$ cat src/rtl/serial_adder_pkg.sv
// Shared constants and types for the bit-serial adder: FSM encoding,
// default operand width and counter sizing.
package serial_adder_pkg;

  localparam int DEFAULT_WIDTH = 8;

  typedef enum logic [1:0] {
    ST_IDLE  = 2'b00,
    ST_SHIFT = 2'b01,
    ST_DONE  = 2'b10
  } state_t;

  // Bit counter width; the exit compare at w-1 means wrap-around never happens.
  function automatic int cnt_width(input int w);
    int r;
    r = $clog2(w);
    if (r < 1) begin
      r = 1;
    end else begin
      r = r;
    end
    return r;
  endfunction

endpackage

$ cat src/rtl/serial_adder_fulladder.sv
// Gate-level one-bit full adder used as the single arithmetic bit-slice
// of the serial adder.
module fulladder (
  input  logic a,
  input  logic b,
  input  logic cin,
  output logic sum,
  output logic cout
);

  wire ab_x_s;
  wire ab_a_s;
  wire cx_a_s;

  xor g_x1 (ab_x_s, a, b);
  xor g_x2 (sum, ab_x_s, cin);
  and g_a1 (ab_a_s, a, b);
  and g_a2 (cx_a_s, ab_x_s, cin);
  or  g_o1 (cout, ab_a_s, cx_a_s);

endmodule

$ cat src/rtl/serial_adder.sv
// Bit-serial adder: operands are shifted LSB-first through one full adder,
// one bit per clock, with the sum assembled MSB-insert into a shift register.
module serial_adder
  import serial_adder_pkg::*;
#(
  parameter int WIDTH = DEFAULT_WIDTH
) (
  input  logic             clk,
  input  logic             rst,
  input  logic             start,
  input  logic [WIDTH-1:0] a,
  input  logic [WIDTH-1:0] b,
  input  logic             cin,
  output logic             busy,
  output logic             done,
  output logic [WIDTH-1:0] sum,
  output logic             cout
);

  localparam int CW = cnt_width(WIDTH);
  localparam logic [CW-1:0] CNT_LAST = CW'(WIDTH - 1);

  state_t          state_r;
  state_t          state_nxt_s;
  logic [CW-1:0]   cnt_r;
  logic [CW-1:0]   cnt_nxt_s;
  logic            busy_r;
  logic            done_r;
  logic            load_s;
  logic            shift_s;

  logic [WIDTH-1:0] a_sh_r;
  logic [WIDTH-1:0] b_sh_r;
  logic [WIDTH-1:0] sum_r;
  logic             carry_r;
  logic             fa_sum_s;
  logic             fa_cout_s;

  fulladder u_fa (
    .a    (a_sh_r[0]),
    .b    (b_sh_r[0]),
    .cin  (carry_r),
    .sum  (fa_sum_s),
    .cout (fa_cout_s)
  );

  // Control state register: FSM state, bit counter and registered status flags.
  always_ff @(posedge clk) begin
    if (rst) begin
      state_r <= ST_IDLE;
      cnt_r   <= {CW{1'b0}};
      busy_r  <= 1'b0;
      done_r  <= 1'b0;
    end else begin
      state_r <= state_nxt_s;
      cnt_r   <= cnt_nxt_s;
      busy_r  <= (state_nxt_s == ST_SHIFT);
      done_r  <= (state_nxt_s == ST_DONE);
    end
  end

  // Next-state logic; start is honoured only when not busy (IDLE or DONE).
  always_comb begin
    state_nxt_s = state_r;
    case (state_r)
      ST_IDLE: begin
        if (start) begin
          state_nxt_s = ST_SHIFT;
        end else begin
          state_nxt_s = ST_IDLE;
        end
      end
      ST_SHIFT: begin
        if (cnt_r == CNT_LAST) begin
          state_nxt_s = ST_DONE;
        end else begin
          state_nxt_s = ST_SHIFT;
        end
      end
      ST_DONE: begin
        if (start) begin
          state_nxt_s = ST_SHIFT;
        end else begin
          state_nxt_s = ST_IDLE;
        end
      end
      default: begin
        state_nxt_s = ST_IDLE;
      end
    endcase
  end

  // Control outputs: datapath load/shift strobes and next counter value.
  always_comb begin
    load_s    = 1'b0;
    shift_s   = 1'b0;
    cnt_nxt_s = cnt_r;
    case (state_r)
      ST_IDLE, ST_DONE: begin
        if (start) begin
          load_s    = 1'b1;
          cnt_nxt_s = {CW{1'b0}};
        end else begin
          load_s    = 1'b0;
          cnt_nxt_s = cnt_r;
        end
      end
      ST_SHIFT: begin
        shift_s   = 1'b1;
        cnt_nxt_s = cnt_r + CW'(1);
      end
      default: begin
        load_s    = 1'b0;
        shift_s   = 1'b0;
        cnt_nxt_s = {CW{1'b0}};
      end
    endcase
  end

  // Datapath: operand shift registers, carry flop and sum shift register.
  always_ff @(posedge clk) begin
    if (rst) begin
      a_sh_r  <= {WIDTH{1'b0}};
      b_sh_r  <= {WIDTH{1'b0}};
      sum_r   <= {WIDTH{1'b0}};
      carry_r <= 1'b0;
    end else if (load_s) begin
      a_sh_r  <= a;
      b_sh_r  <= b;
      carry_r <= cin;
    end else if (shift_s) begin
      a_sh_r  <= {1'b0, a_sh_r[WIDTH-1:1]};
      b_sh_r  <= {1'b0, b_sh_r[WIDTH-1:1]};
      sum_r   <= {fa_sum_s, sum_r[WIDTH-1:1]};
      carry_r <= fa_cout_s;
    end else begin
      a_sh_r  <= a_sh_r;
      b_sh_r  <= b_sh_r;
      sum_r   <= sum_r;
      carry_r <= carry_r;
    end
  end

  assign busy = busy_r;
  assign done = done_r;
  assign sum  = sum_r;
  assign cout = carry_r;

endmodule

$ cat config.mk
export PLATFORM = ihp-sg13g2
export DESIGN_NAME = serial_adder
export DESIGN_NICKNAME = d
export VERILOG_FILES = /design/src/rtl/serial_adder_pkg.sv /design/src/rtl/serial_adder_fulladder.sv /design/src/rtl/serial_adder.sv
export SDC_FILE = /design/constraint.sdc
export NUM_CORES = 1
export LEC_CHECK = 0
export CAP_MARGIN = 30
export CORE_MARGIN = 20
export CORE_UTILIZATION = 64
export CTS_CLUSTER_DIAMETER = 120
export DETAILED_ROUTE_END_ITERATION = 6
export DONT_BUFFER_PORTS = 1
export PLACE_DENSITY = 0.88
export SETUP_SLACK_MARGIN = 0.05
export SYNTH_ARGS = -nofsm -noshare
export SYNTH_HDL_FRONTEND = slang
export SYNTH_SLANG_ARGS = --single-unit
$ cat constraint.sdc
create_clock -name clk -period 2.2 [get_ports clk]
set_input_delay 0.11 -clock clk [delete_from_list [all_inputs] [get_ports clk]]
set_output_delay 0.11 -clock clk [all_outputs]
set_load 0.02 [all_outputs]
==> qor.yml, run 1 <==
status:
  status: "finished clean"
synth:
  synth-simple-area-share: 0.137
  syn_avg_cell_area_um2: 18.0
  synth_xor_area_frac: 0.0103
  synth_area_leader_cell: "dfrbpq_1"
  synthMuxAreaShare: 0.0878
  synth_cells: 156
  synth_compound_area_frac: 0.147
  synth.most_common_cell: "dfrbpq_1"
  yosysSeqAreaShare: 0.523
  synth_common_cells: "dfrbpq_1 (30), a21oi_1 (21), nand2_1 (18), inv_1 (14), o21ai_1 (13)"
  synth_ff_type: "dfrbpq_1"
  syn_area_um2: 2810
  synth_cell_types: 28
  synth_top_area_share: 0.523
  synth_comb_area_leader: "compound AO/OA/AOI/OAI gates"
  ys_warn_count: 1
  synthTopCellsByArea: "dfrbpq_1 (52%), a21oi_1 (6.8%), nand2_1 (4.6%)"
  synth-seq-cells: 30
critical_path:
  worstPathArrival_ns: 1.38
  crit_fanout: 7
  critPathCaptureType: "register"
  r2r-start: "busy"
  crit_type: "register to register"
  worstPathRequired_ns: 2.29
  cp-start-kind: "register"
  cp-startpoint: "busy"
drt:
  routed_via_density: 5.81
  drt_first_pass_iters: 4
  vias: 1173
  drc: 0
  metal2_length_um: 2800
  wl_metal4_um: 214
  route.metal3.wl_um: 1960
  wl_um: 4980
  wl_per_cell_um: 24.6
  drtIter0Drc: 74
  postRouteAntennaNets: 0
placed_design:
  hpwlAfterDp_um: 3830
  gp_congestion: 0.509
  placed_cells: 187
  io_buffers: 0
clock_network:
  cts.path.max_buffers: 2
  cts_tree: "built"
  postCtsHoldBufs: 2
  path_clk_slew_ns: 0.05
  post-cts-setup-buffers: 0
  cts.sinks: 30
  ctsResizeCount: 0
  htreeDepth: 3
  cts_made_buffers: 9
  clock_latency_ns: 0.22
  root_buffer: "buf_2"
sta:
  fin_skew_ns: 0.00438
  drv_fanout: 0
  slew_violations: 0
  fmax_mhz: 775
  rsz0062_at_grt: "no"
  min_period_ns: 1.29
  hold_viol: 0
  setup_viol: 0
  worst_pin_slew_ns: 0.207
  tns_ns: 0
  slew_headroom: 0.918
  fin_crit_sh: 0.587
global_route:
  grt_pass1_wl_um: 7590
  grt_use_total: 0.0651
  grt_pass1_vias: 1173
  antenna_found_initial: 0
  overflow: 0
  grt_start_max_net_pins: 14
die:
  io_pins: 31
  die_x_um: 106
  fp-row-count: 16
  initial_utilization: 0.707
  nWellTaps: 0
  die_h_um: 106
  die_area_um2: 11300
  core_area_um2: 3980
cells_and_area:
  syn_to_final_growth_pct: 9.30
  instances_no_fill: 202
  fill_cells: 158
  nNetsFinal: 222
  layout-drive-gt1-share: 0.119
  multiInputGateArea_um2: 1070
  seqCellArea_um2: 1470
  fin_util: 0.772
  diodes: 0
power:
  powerDensity_nw_per_um2: 355
  peakVddDrop_v: 0.00270
  leakage_nw: 73.6
worst_hold_path:
  min-delay-start: "cin"
  hold_class: "input pin to register"
run:
  cap_violations: 0
==> critical path: stages, from the launching register on <==
cell      delay [ns]
dfrbpq_1        0.31
nor2b_2         0.20
buf_1           0.17
buf_1           0.18
mux2_2          0.21
a21oi_1         0.10
==> metrics by stage <==
step / setup WS [ns] / power [mW] / instance area (um2) / hold WS, ns
floorplan: 1.26 / 0.886 / 3020 / 0.216
global placement: 1.02 / 0.884 / 2930 / 0.169
detailed placement: 0.954 / 0.890 / 2930 / 0.170
CTS: 0.917 / 1.09 / 3060 / 0.0109
global route: 0.828 / 1.13 / 3070 / 0.00379
finish: 0.909 / 1.09 / 3070 / 0.0248
==> power breakdown <==
| part | internal (mW) | switching (mW) |
|---|---|---|
| Clock | 0.0828 | 0.119 |
| Sequential | 0.771 | 0.0144 |
| Combinational | 0.0437 | 0.0586 |
| Total | 0.898 | 0.192 |
==> state kept, by name (all words and copies together) (netlist names) <==
signal and flops:
b_sh_r 8, sum 8, done 1, a_sh_r 8, busy 1, cnt_r 3, cout 1
==> path summary, 6_finish.rpt <==
check | endpoint | slack [ns] | cells after the start
worst min-delay path | cout | 0.02 | 2
worst max-delay path | a_sh_r[5] | 0.91 | 5
worst min register to register | b_sh_r[7] | 0.32 | 2
worst max register to register | a_sh_r[5] | 0.91 | 5
==> placed cells by master, fill, tap and decap left out, types with 2 or more instances in the layout <==
cell / n
dfrbpq_1: 30
tiehi: 30
a21oi_1: 21
nand2_1: 18
inv_1: 16
buf_1: 14
o21ai_1: 13
nand3_1: 9
buf_2: 9
mux2_1: 7
mux2_2: 6
a21oi_2: 5
nor2_1: 4
a22oi_1: 3
nor2b_2: 2
nand2b_1: 2
or4_1: 2
nand4_1: 2
dlygate4sd3_1: 2
==> area by class of cell <==
cell class / instances / area share
Tie cell: 30 / 0.0709
Inverter: 15 / 0.0272
Sequential cell: 30 / 0.478
Timing Repair Buffer: 16 / 0.0437
Multi-Input combinational cell: 100 / 0.350
Clock buffer: 9 / 0.0266
Clock inverter: 2 / 0.00354
==> logic make-up after synthesis <==
group | count (synthesis)
simple gates | 43
compound gates | 42
flops | 30
buf+inv | 25
mux | 13
xor+xnor | 2
other cells | 1
==> metal layers <==
layer / GRT usage / up-vias / share of wire
Metal3: 0.0902 / 34 / 0.39
Metal1: - / 615 / -
Metal2: 0.182 / 524 / 0.56
Metal4: 0 / 0 / 0.043
Metal5: 0 / - / 0
No activity file was read; power rests on OpenSTA's default activity.
==> inputs of run 2 (changes only) <==
--- a/config.mk
+++ b/config.mk
@@ -7,11 +7,11 @@
 export LEC_CHECK = 0
 export CAP_MARGIN = 30
 export CORE_MARGIN = 20
-export CORE_UTILIZATION = 64
+export CORE_UTILIZATION = 55
 export CTS_CLUSTER_DIAMETER = 120
 export DETAILED_ROUTE_END_ITERATION = 6
 export DONT_BUFFER_PORTS = 1
-export PLACE_DENSITY = 0.88
+export PLACE_DENSITY = 0.81
 export SETUP_SLACK_MARGIN = 0.05
 export SYNTH_ARGS = -nofsm -noshare
 export SYNTH_HDL_FRONTEND = slang
==> constraint.sdc (replaced) <==
create_clock -name clk -period 1.1 [get_ports clk]
set_input_delay 0.055 -clock clk [delete_from_list [all_inputs] [get_ports clk]]
set_output_delay 0.055 -clock clk [all_outputs]
set_load 0.02 [all_outputs]
==> run 2 against run 1 <==
  * Non-clock buffer count rose by 19
  * Via count rose by 3.8%
  * Maximum frequency rose by 38%
  * Combinational power rose to 2.5 times the previous value
  * Sequential share of layout area fell by 4.9 points
  * Critical path type unchanged
  * Worst setup slack got worse by 0.75 ns
  * Largest power group unchanged
  * Critical endpoint is now sum[6]
  * Global-route usage fell by 0.60 points
  * Worst hold slack got worse by 0.019 ns
  * Cell count rose by 9.4%
  * Utilization fell by 6.5 points
==> qor.yml, run 2 (synthesis gave the netlist of run 1 again) <==
status:
  status: "finished clean"  # unchanged
placed_design:
  gp_congestion: 0.484  # was 0.509
  hpwlAfterDp_um: 3770  # was 3830 um
  io_buffers: 0  # unchanged
sta:
  fmax_mhz: 1070  # was 775 MHz
  rsz0062_at_grt: "no"  # unchanged
  holdWs_ns: 0.00608  # was 0.0248 ns
  tns_ns: 0  # unchanged
  worst_pin_slew_ns: 0.176  # was 0.207 ns
  slew_violations: 0  # unchanged
  fin_skew_ns: 0.00382  # was 0.00438 ns
  setup_viol: 0  # unchanged
  fin_crit_sh: 0.852  # was 0.587
  slew_headroom: 0.930  # was 0.918
  min_period_ns: 0.937  # was 1.29 ns
  drv_fanout: 0  # unchanged
  hold_viol: 0  # unchanged
clock_network:
  cts_made_buffers: 9  # unchanged
  cts.sinks: 30  # unchanged
  cts_tree: "built"  # unchanged
  htreeDepth: 3  # unchanged
  clock_latency_ns: 0.21  # was 0.22 ns
  path_clk_slew_ns: 0.04  # was 0.05 ns
  root_buffer: "buf_4"  # was buf_2
  ctsResizeCount: 0  # unchanged
  cts.path.max_buffers: 2  # unchanged
die:
  fp-row-count: 18  # was 16
  nWellTaps: 0  # unchanged
  core_area_um2: 4830  # was 3980 um2
  io_pins: 31  # unchanged
  die_area_um2: 12400  # was 11300 um2
  die_h_um: 111  # was 106 um
  initial_utilization: 0.581  # was 0.707
  die_x_um: 111  # was 106 um
global_route:
  grt_start_max_net_pins: 14  # unchanged
  antenna_found_initial: 0  # unchanged
  overflow: 0  # unchanged
  grt_use_total: 0.0591  # was 0.0651
  grt_pass1_vias: 1231  # was 1173
  grt_pass1_wl_um: 7940  # was 7590 um
worst_hold_path:
  hold_class: "input pin to register"  # unchanged
  min-delay-start: "a[1]"  # was cin
drt:
  routed_via_density: 5.51  # was 5.81
  drtIter0Drc: 77  # was 74
  wl_um: 4960  # was 4980 um
  drc: 0  # unchanged
  postRouteAntennaNets: 0  # unchanged
  wl_per_cell_um: 22.4  # was 24.6 um
  vias: 1218  # was 1173
  drt_first_pass_iters: 4  # unchanged
cells_and_area:
  layout-drive-gt1-share: 0.131  # was 0.119
  syn_to_final_growth_pct: 21.7  # was 9.30%
  final_cell_mix: "dfrbpq_1 (30), tiehi (30), a21oi_1 (21)"  # unchanged
  diodes: 0  # unchanged
  seqCellArea_um2: 1470  # unchanged
  nNetsFinal: 241  # was 222
  multiInputGateArea_um2: 1070  # unchanged
  fill_cells: 222  # was 158
run:
  cap_violations: 0  # unchanged
critical_path:
  crit_type: "register to register"  # unchanged
  cp-startpoint: "busy"  # unchanged
  slowest_delay_ns: 0.21  # was 0.31 ns
  reg2reg_depth: 5  # unchanged
  reg2reg_to: "sum[6]"  # was a_sh_r[5]
  r2r_slack_ns: 0.16  # was 0.91 ns
  r2r-start: "busy"  # unchanged
  critPathSlowestCell: "dfrbpq_1"  # unchanged
  cp_cell_sequence: "nor2b_2 > buf_8 > buf_2 > nand2_1 > a21oi_1"  # was nor2b_2 > buf_1 > buf_1 > mux2_2 > a21oi_1
  worstPathArrival_ns: 1.02  # was 1.38 ns
  critPathCaptureType: "register"  # unchanged
  cp-start-kind: "register"  # unchanged
  critical_path.endpoint: "sum[6]"  # was a_sh_r[5]
  crit_fanout: 8  # was 7
  worstPathRequired_ns: 1.18  # was 2.29 ns
power:
  p_comb_frac: 0.107  # was 0.094
  swShare: 0.169  # was 0.176
  peakVddDrop_v: 0.0100  # was 0.00270 V
  leakage_nw: 110  # was 73.6 nW
  powerDensity_nw_per_um2: 697  # was 355 nW/um2
  pwr-share-seq: 0.659  # was 0.721
  switching_power_mw: 0.404  # was 0.192 mW
  pwr-share-clk: 0.234  # was 0.185
  intPower_mw: 1.98  # was 0.898 mW
run 2: cell count changes in the layout (fill, tap and decap cells not counted):
cell	delta
buf_2	-7
buf_8	+2
dlygate4sd3_1	+13
buf_4	+10
buf_1	+1
run 2: metal layers:
metal   routed length [um]  part of all wire  track usage
Metal3                1970              0.40       0.0826
Metal2                2880              0.58        0.164
Metal5                   0                 0            0
Metal4                 105             0.021     0.000782
run 2: cell type report:
class,instances,share of cell area
clock buffers,9,0.0382
clock inverters,2,0.00318
inverters,15,0.0244
multi-input cells,100,0.314
flip-flops and latches,30,0.430
tie cells,30,0.0637
repair buffers,35,0.127
run 2: metrics by stage:
step	power (mW)	setup slack [ns]	cells	utilization	area, um2
finish	2.38	0.163	221	0.708	3420
global route	2.47	0.0890	221	0.708	3420
CTS	2.38	0.112	213	0.690	3330
detailed placement	1.79	0.136	190	0.620	3000
global placement	1.78	0.195	190	0.620	3000
floorplan	1.77	0.165	185	-	3020
run 2: power groups by stage:
stage / clock network [mW] / logic [mW] / registers, mW
floorplan: 0 / 0.188 / 1.58
global placement: 0 / 0.197 / 1.59
detailed placement: 0 / 0.208 / 1.59
CTS: 0.568 / 0.241 / 1.57
global route: 0.612 / 0.282 / 1.57
finish: 0.557 / 0.256 / 1.57
run 2: how the worst min path moves through the flow:
stage / end / depth (start not counted)
final: a_sh_r[1] / 2
after global routing: a_sh_r[1] / 2
after CTS: a_sh_r[2] / 2
after detailed placement: sum[1] / 1
after global placement: sum[3] / 1
after floorplan: b_sh_r[7] / 2
run 2: what timing repair did:
action,CTS,global route
hold buffers,12,3
setup endpoints to repair,0,1
hold endpoints to repair,23,3
setup buffers,0,3
run 2: critical path, delay by kind of cell, from the launching register on:
family,cells,cell delay (ns)
AOI/OAI and AO/OA,1,0.08
DFF,1,0.21
and+or+nand+nor,2,0.27
buffers and inverters,2,0.24
==> inputs of run 3 (changes only) <==
--- a/config.mk
+++ b/config.mk
@@ -5,13 +5,14 @@
 export SDC_FILE = /design/constraint.sdc
 export NUM_CORES = 1
 export LEC_CHECK = 0
+export ABC_AREA = 1
 export CAP_MARGIN = 30
 export CORE_MARGIN = 20
-export CORE_UTILIZATION = 55
+export CORE_UTILIZATION = 54
 export CTS_CLUSTER_DIAMETER = 120
 export DETAILED_ROUTE_END_ITERATION = 6
 export DONT_BUFFER_PORTS = 1
-export PLACE_DENSITY = 0.81
+export PLACE_DENSITY = 0.8
 export SETUP_SLACK_MARGIN = 0.05
 export SYNTH_ARGS = -nofsm -noshare
 export SYNTH_HDL_FRONTEND = slang
==> run 3 against run 2 <==
  * Die area down 2.1%
  * Worst setup slack worse by 0.035 ns
  * Worst hold slack better by 0.0010 ns
  * Sequential share of layout area up 3.6 points
  * Design area down 7.8%
==> qor.yml, run 3 <==
synth:
  synth-simple-area-share: 0.196  # was 0.137
  synth.most_common_cell: "dfrbpq_1"  # unchanged
  synthMuxAreaShare: 0  # was 0.0878
  syn_avg_cell_area_um2: 16.1  # was 18.0 um2
  synth_ff_type: "dfrbpq_1"  # unchanged
  synth_cells: 166  # was 156
  synth-seq-cells: 30  # unchanged
  synthTopCellsByArea: "dfrbpq_1 (55%), a21oi_1 (8.8%), o21ai_1 (6.8%)"  # was dfrbpq_1 (52%), a21oi_1 (6.8%), nand2_1 (4.6%)
  yosysSeqAreaShare: 0.551  # was 0.523
  synth_compound_area_frac: 0.173  # was 0.147
  synth_xor_area_frac: 0.00544  # was 0.0103
  synth_common_cells: "dfrbpq_1 (30), a21oi_1 (26), o21ai_1 (20), inv_1 (13)"  # was dfrbpq_1 (30), a21oi_1 (21), nand2_1 (18), inv_1 (14), o21ai_1 (13)
  syn_area_um2: 2670  # was 2810 um2
  synth_comb_area_leader: "simple AND/OR/NAND/NOR gates"  # was compound AO/OA/AOI/OAI gates
  ys_warn_count: 1  # unchanged
  synth_cell_types: 22  # was 28
  synth_top_area_share: 0.551  # was 0.523
  synth_area_leader_cell: "dfrbpq_1"  # unchanged
status:
  status: "finished clean"  # unchanged
sta:
  slew_violations: 0  # unchanged
  fmax_mhz: 1030  # was 1070 MHz
  min_period_ns: 0.972  # was 0.937 ns
  tns_ns: 0  # unchanged
  hold_viol: 0  # unchanged
  rsz0062_at_grt: "yes"  # was no
  fin_skew_ns: 0.00575  # was 0.00382 ns
  slew_headroom: 0.929  # was 0.930
  worst_pin_slew_ns: 0.179  # was 0.176 ns
  setup_viol: 0  # unchanged
  drv_fanout: 0  # unchanged
  fin_crit_sh: 0.883  # was 0.852
critical_path:
  worstPathArrival_ns: 1.05  # was 1.02 ns
  cp-start-kind: "register"  # unchanged
  crit_fanout: 8  # unchanged
  critPathCaptureType: "register"  # unchanged
  r2r_slack_ns: 0.13  # was 0.16 ns
  worstPathRequired_ns: 1.18  # about the same
  crit_type: "register to register"  # unchanged
die:
  die_area_um2: 12200  # was 12400 um2
  io_pins: 31  # unchanged
  fp-row-count: 17  # was 18
  initial_utilization: 0.592  # was 0.581
  die_h_um: 110  # was 111 um
  nWellTaps: 0  # unchanged
  die_x_um: 110  # was 111 um
  core_area_um2: 4500  # was 4830 um2
clock_network:
  path_clk_slew_ns: 0.04  # about the same
  clock_latency_ns: 0.21  # about the same
  cts_tree: "built"  # unchanged
  cts.sinks: 30  # unchanged
  cts_made_buffers: 9  # unchanged
  cts.path.max_buffers: 2  # unchanged
  post-cts-setup-buffers: 0  # unchanged
  htreeDepth: 3  # unchanged
  root_buffer: "buf_4"  # unchanged
global_route:
  grt_pass1_vias: 1138  # was 1231
  grt_use_total: 0.0541  # was 0.0591
  grt_pass1_wl_um: 7160  # was 7940 um
  antenna_found_initial: 0  # unchanged
  grt_start_max_net_pins: 16  # was 14
  overflow: 0  # unchanged
drt:
  wl_metal4_um: 196  # was 105 um
  route.metal3.wl_um: 1970  # about the same
  routed_via_density: 5.58  # was 5.51
  wl_um: 4680  # was 4960 um
  postRouteAntennaNets: 0  # unchanged
  vias: 1216  # was 1218
  wl_per_cell_um: 21.5  # was 22.4 um
  drc: 0  # unchanged
  drtIter0Drc: 108  # was 77
  metal2_length_um: 2500  # was 2880 um
  drt_first_pass_iters: 4  # unchanged
power:
  swShare: 0.182  # was 0.169
  totalPowerFinal_mw: 2.41  # was 2.38 mW
  powerDensity_nw_per_um2: 764  # was 697 nW/um2
  intPower_mw: 1.97  # was 1.98 mW
  pwr-share-seq: 0.674  # was 0.659
  p_comb_frac: 0.095  # was 0.107
  peakVddDrop_v: 0.0121  # was 0.0100 V
  switching_power_mw: 0.439  # was 0.404 mW
  leakage_nw: 102  # was 110 nW
  pwr-share-clk: 0.231  # was 0.234
placed_design:
  gp_congestion: 0.507  # was 0.484
  hpwlAfterDp_um: 3590  # was 3770 um
  io_buffers: 0  # unchanged
cells_and_area:
  layout-drive-gt1-share: 0.115  # was 0.131
  fill_cells: 209  # was 222
  diodes: 0  # unchanged
  syn_to_final_growth_pct: 18.2  # was 21.7%
  final_cell_mix: "dfrbpq_1 (30), tiehi (30), a21oi_1 (26)"  # was dfrbpq_1 (30), tiehi (30), a21oi_1 (21)
  nNetsFinal: 238  # was 241
worst_hold_path:
  hold_class: "input pin to register"  # unchanged
run:
  cap_violations: 0  # unchanged
-- run 3: cell type report --
| type | instances | area [um2] | area share |
|---|---|---|---|
| clock buffers | 9 | 131 | 0.0414 |
| clock inverters | 2 | 10.9 | 0.00345 |
| multi-input cells | 110 | 998 | 0.316 |
| inverters | 16 | 96.2 | 0.0305 |
| repair buffers | 21 | 230 | 0.0731 |
| tie cells | 30 | 218 | 0.0690 |
| flip-flops and latches | 30 | 1470 | 0.466 |
-- run 3: what timing repair did --
item                       in CTS  in global routing
hold buffers                    7                  0
gates resized for setup         0                  1
hold endpoints to repair       18                  0
setup endpoints to repair       0                  1
-- run 3: power groups by stage --
stage | registers, mW | clock network (mW) | logic, mW
after floorplan | 1.63 | 0 | 0.172
after global placement | 1.64 | 0 | 0.196
after detailed placement | 1.64 | 0 | 0.201
after CTS | 1.62 | 0.575 | 0.222
after global routing | 1.63 | 0.614 | 0.257
final | 1.62 | 0.557 | 0.229
-- run 3: final timing paths --
kind / to / startpoint / cells past startpoint
max: a_sh_r[0] / busy / 7
min: a_sh_r[4] / a[4] / 2
min reg2reg: cnt_r[2] / cnt_r[2] / 2
max reg2reg: a_sh_r[0] / busy / 7
-- run 3: logic make-up after synthesis --
family / Yosys count
xor+xnor: 1
compound gates: 50
other cells: 1
flops: 30
buf+inv: 25
simple gates: 59
-- run 3: per-stage QoR --
stage	hold slack, ns	worst slack, ns	cells	area, um2	util
2_1_floorplan	0.178	0.227	195	2880	-
3_3_place_gp	0.115	0.183	198	2880	0.639
3_5_place_dp	0.116	0.147	198	2880	0.639
4_1_cts	0.00587	0.129	216	3130	0.696
5_1_grt	0.00991	0.0491	218	3150	0.700
6_report	0.00709	0.128	218	3150	0.700
-- run 3: per-layer routing --
metal / share of wire / GRT usage
Metal5: 0.0019 / 0
Metal4: 0.042 / 0
Metal3: 0.42 / 0.0783
Metal2: 0.53 / 0.147
-- run 3: worst max-delay path, cell delays in order, from the launching register on --
cell and delay [ns]:
dfrbpq_1 0.19, inv_2 0.04, nand2_2 0.08, inv_4 0.06, nor2_2 0.11, buf_1 0.18
nand2_2 0.07, a21oi_1 0.09
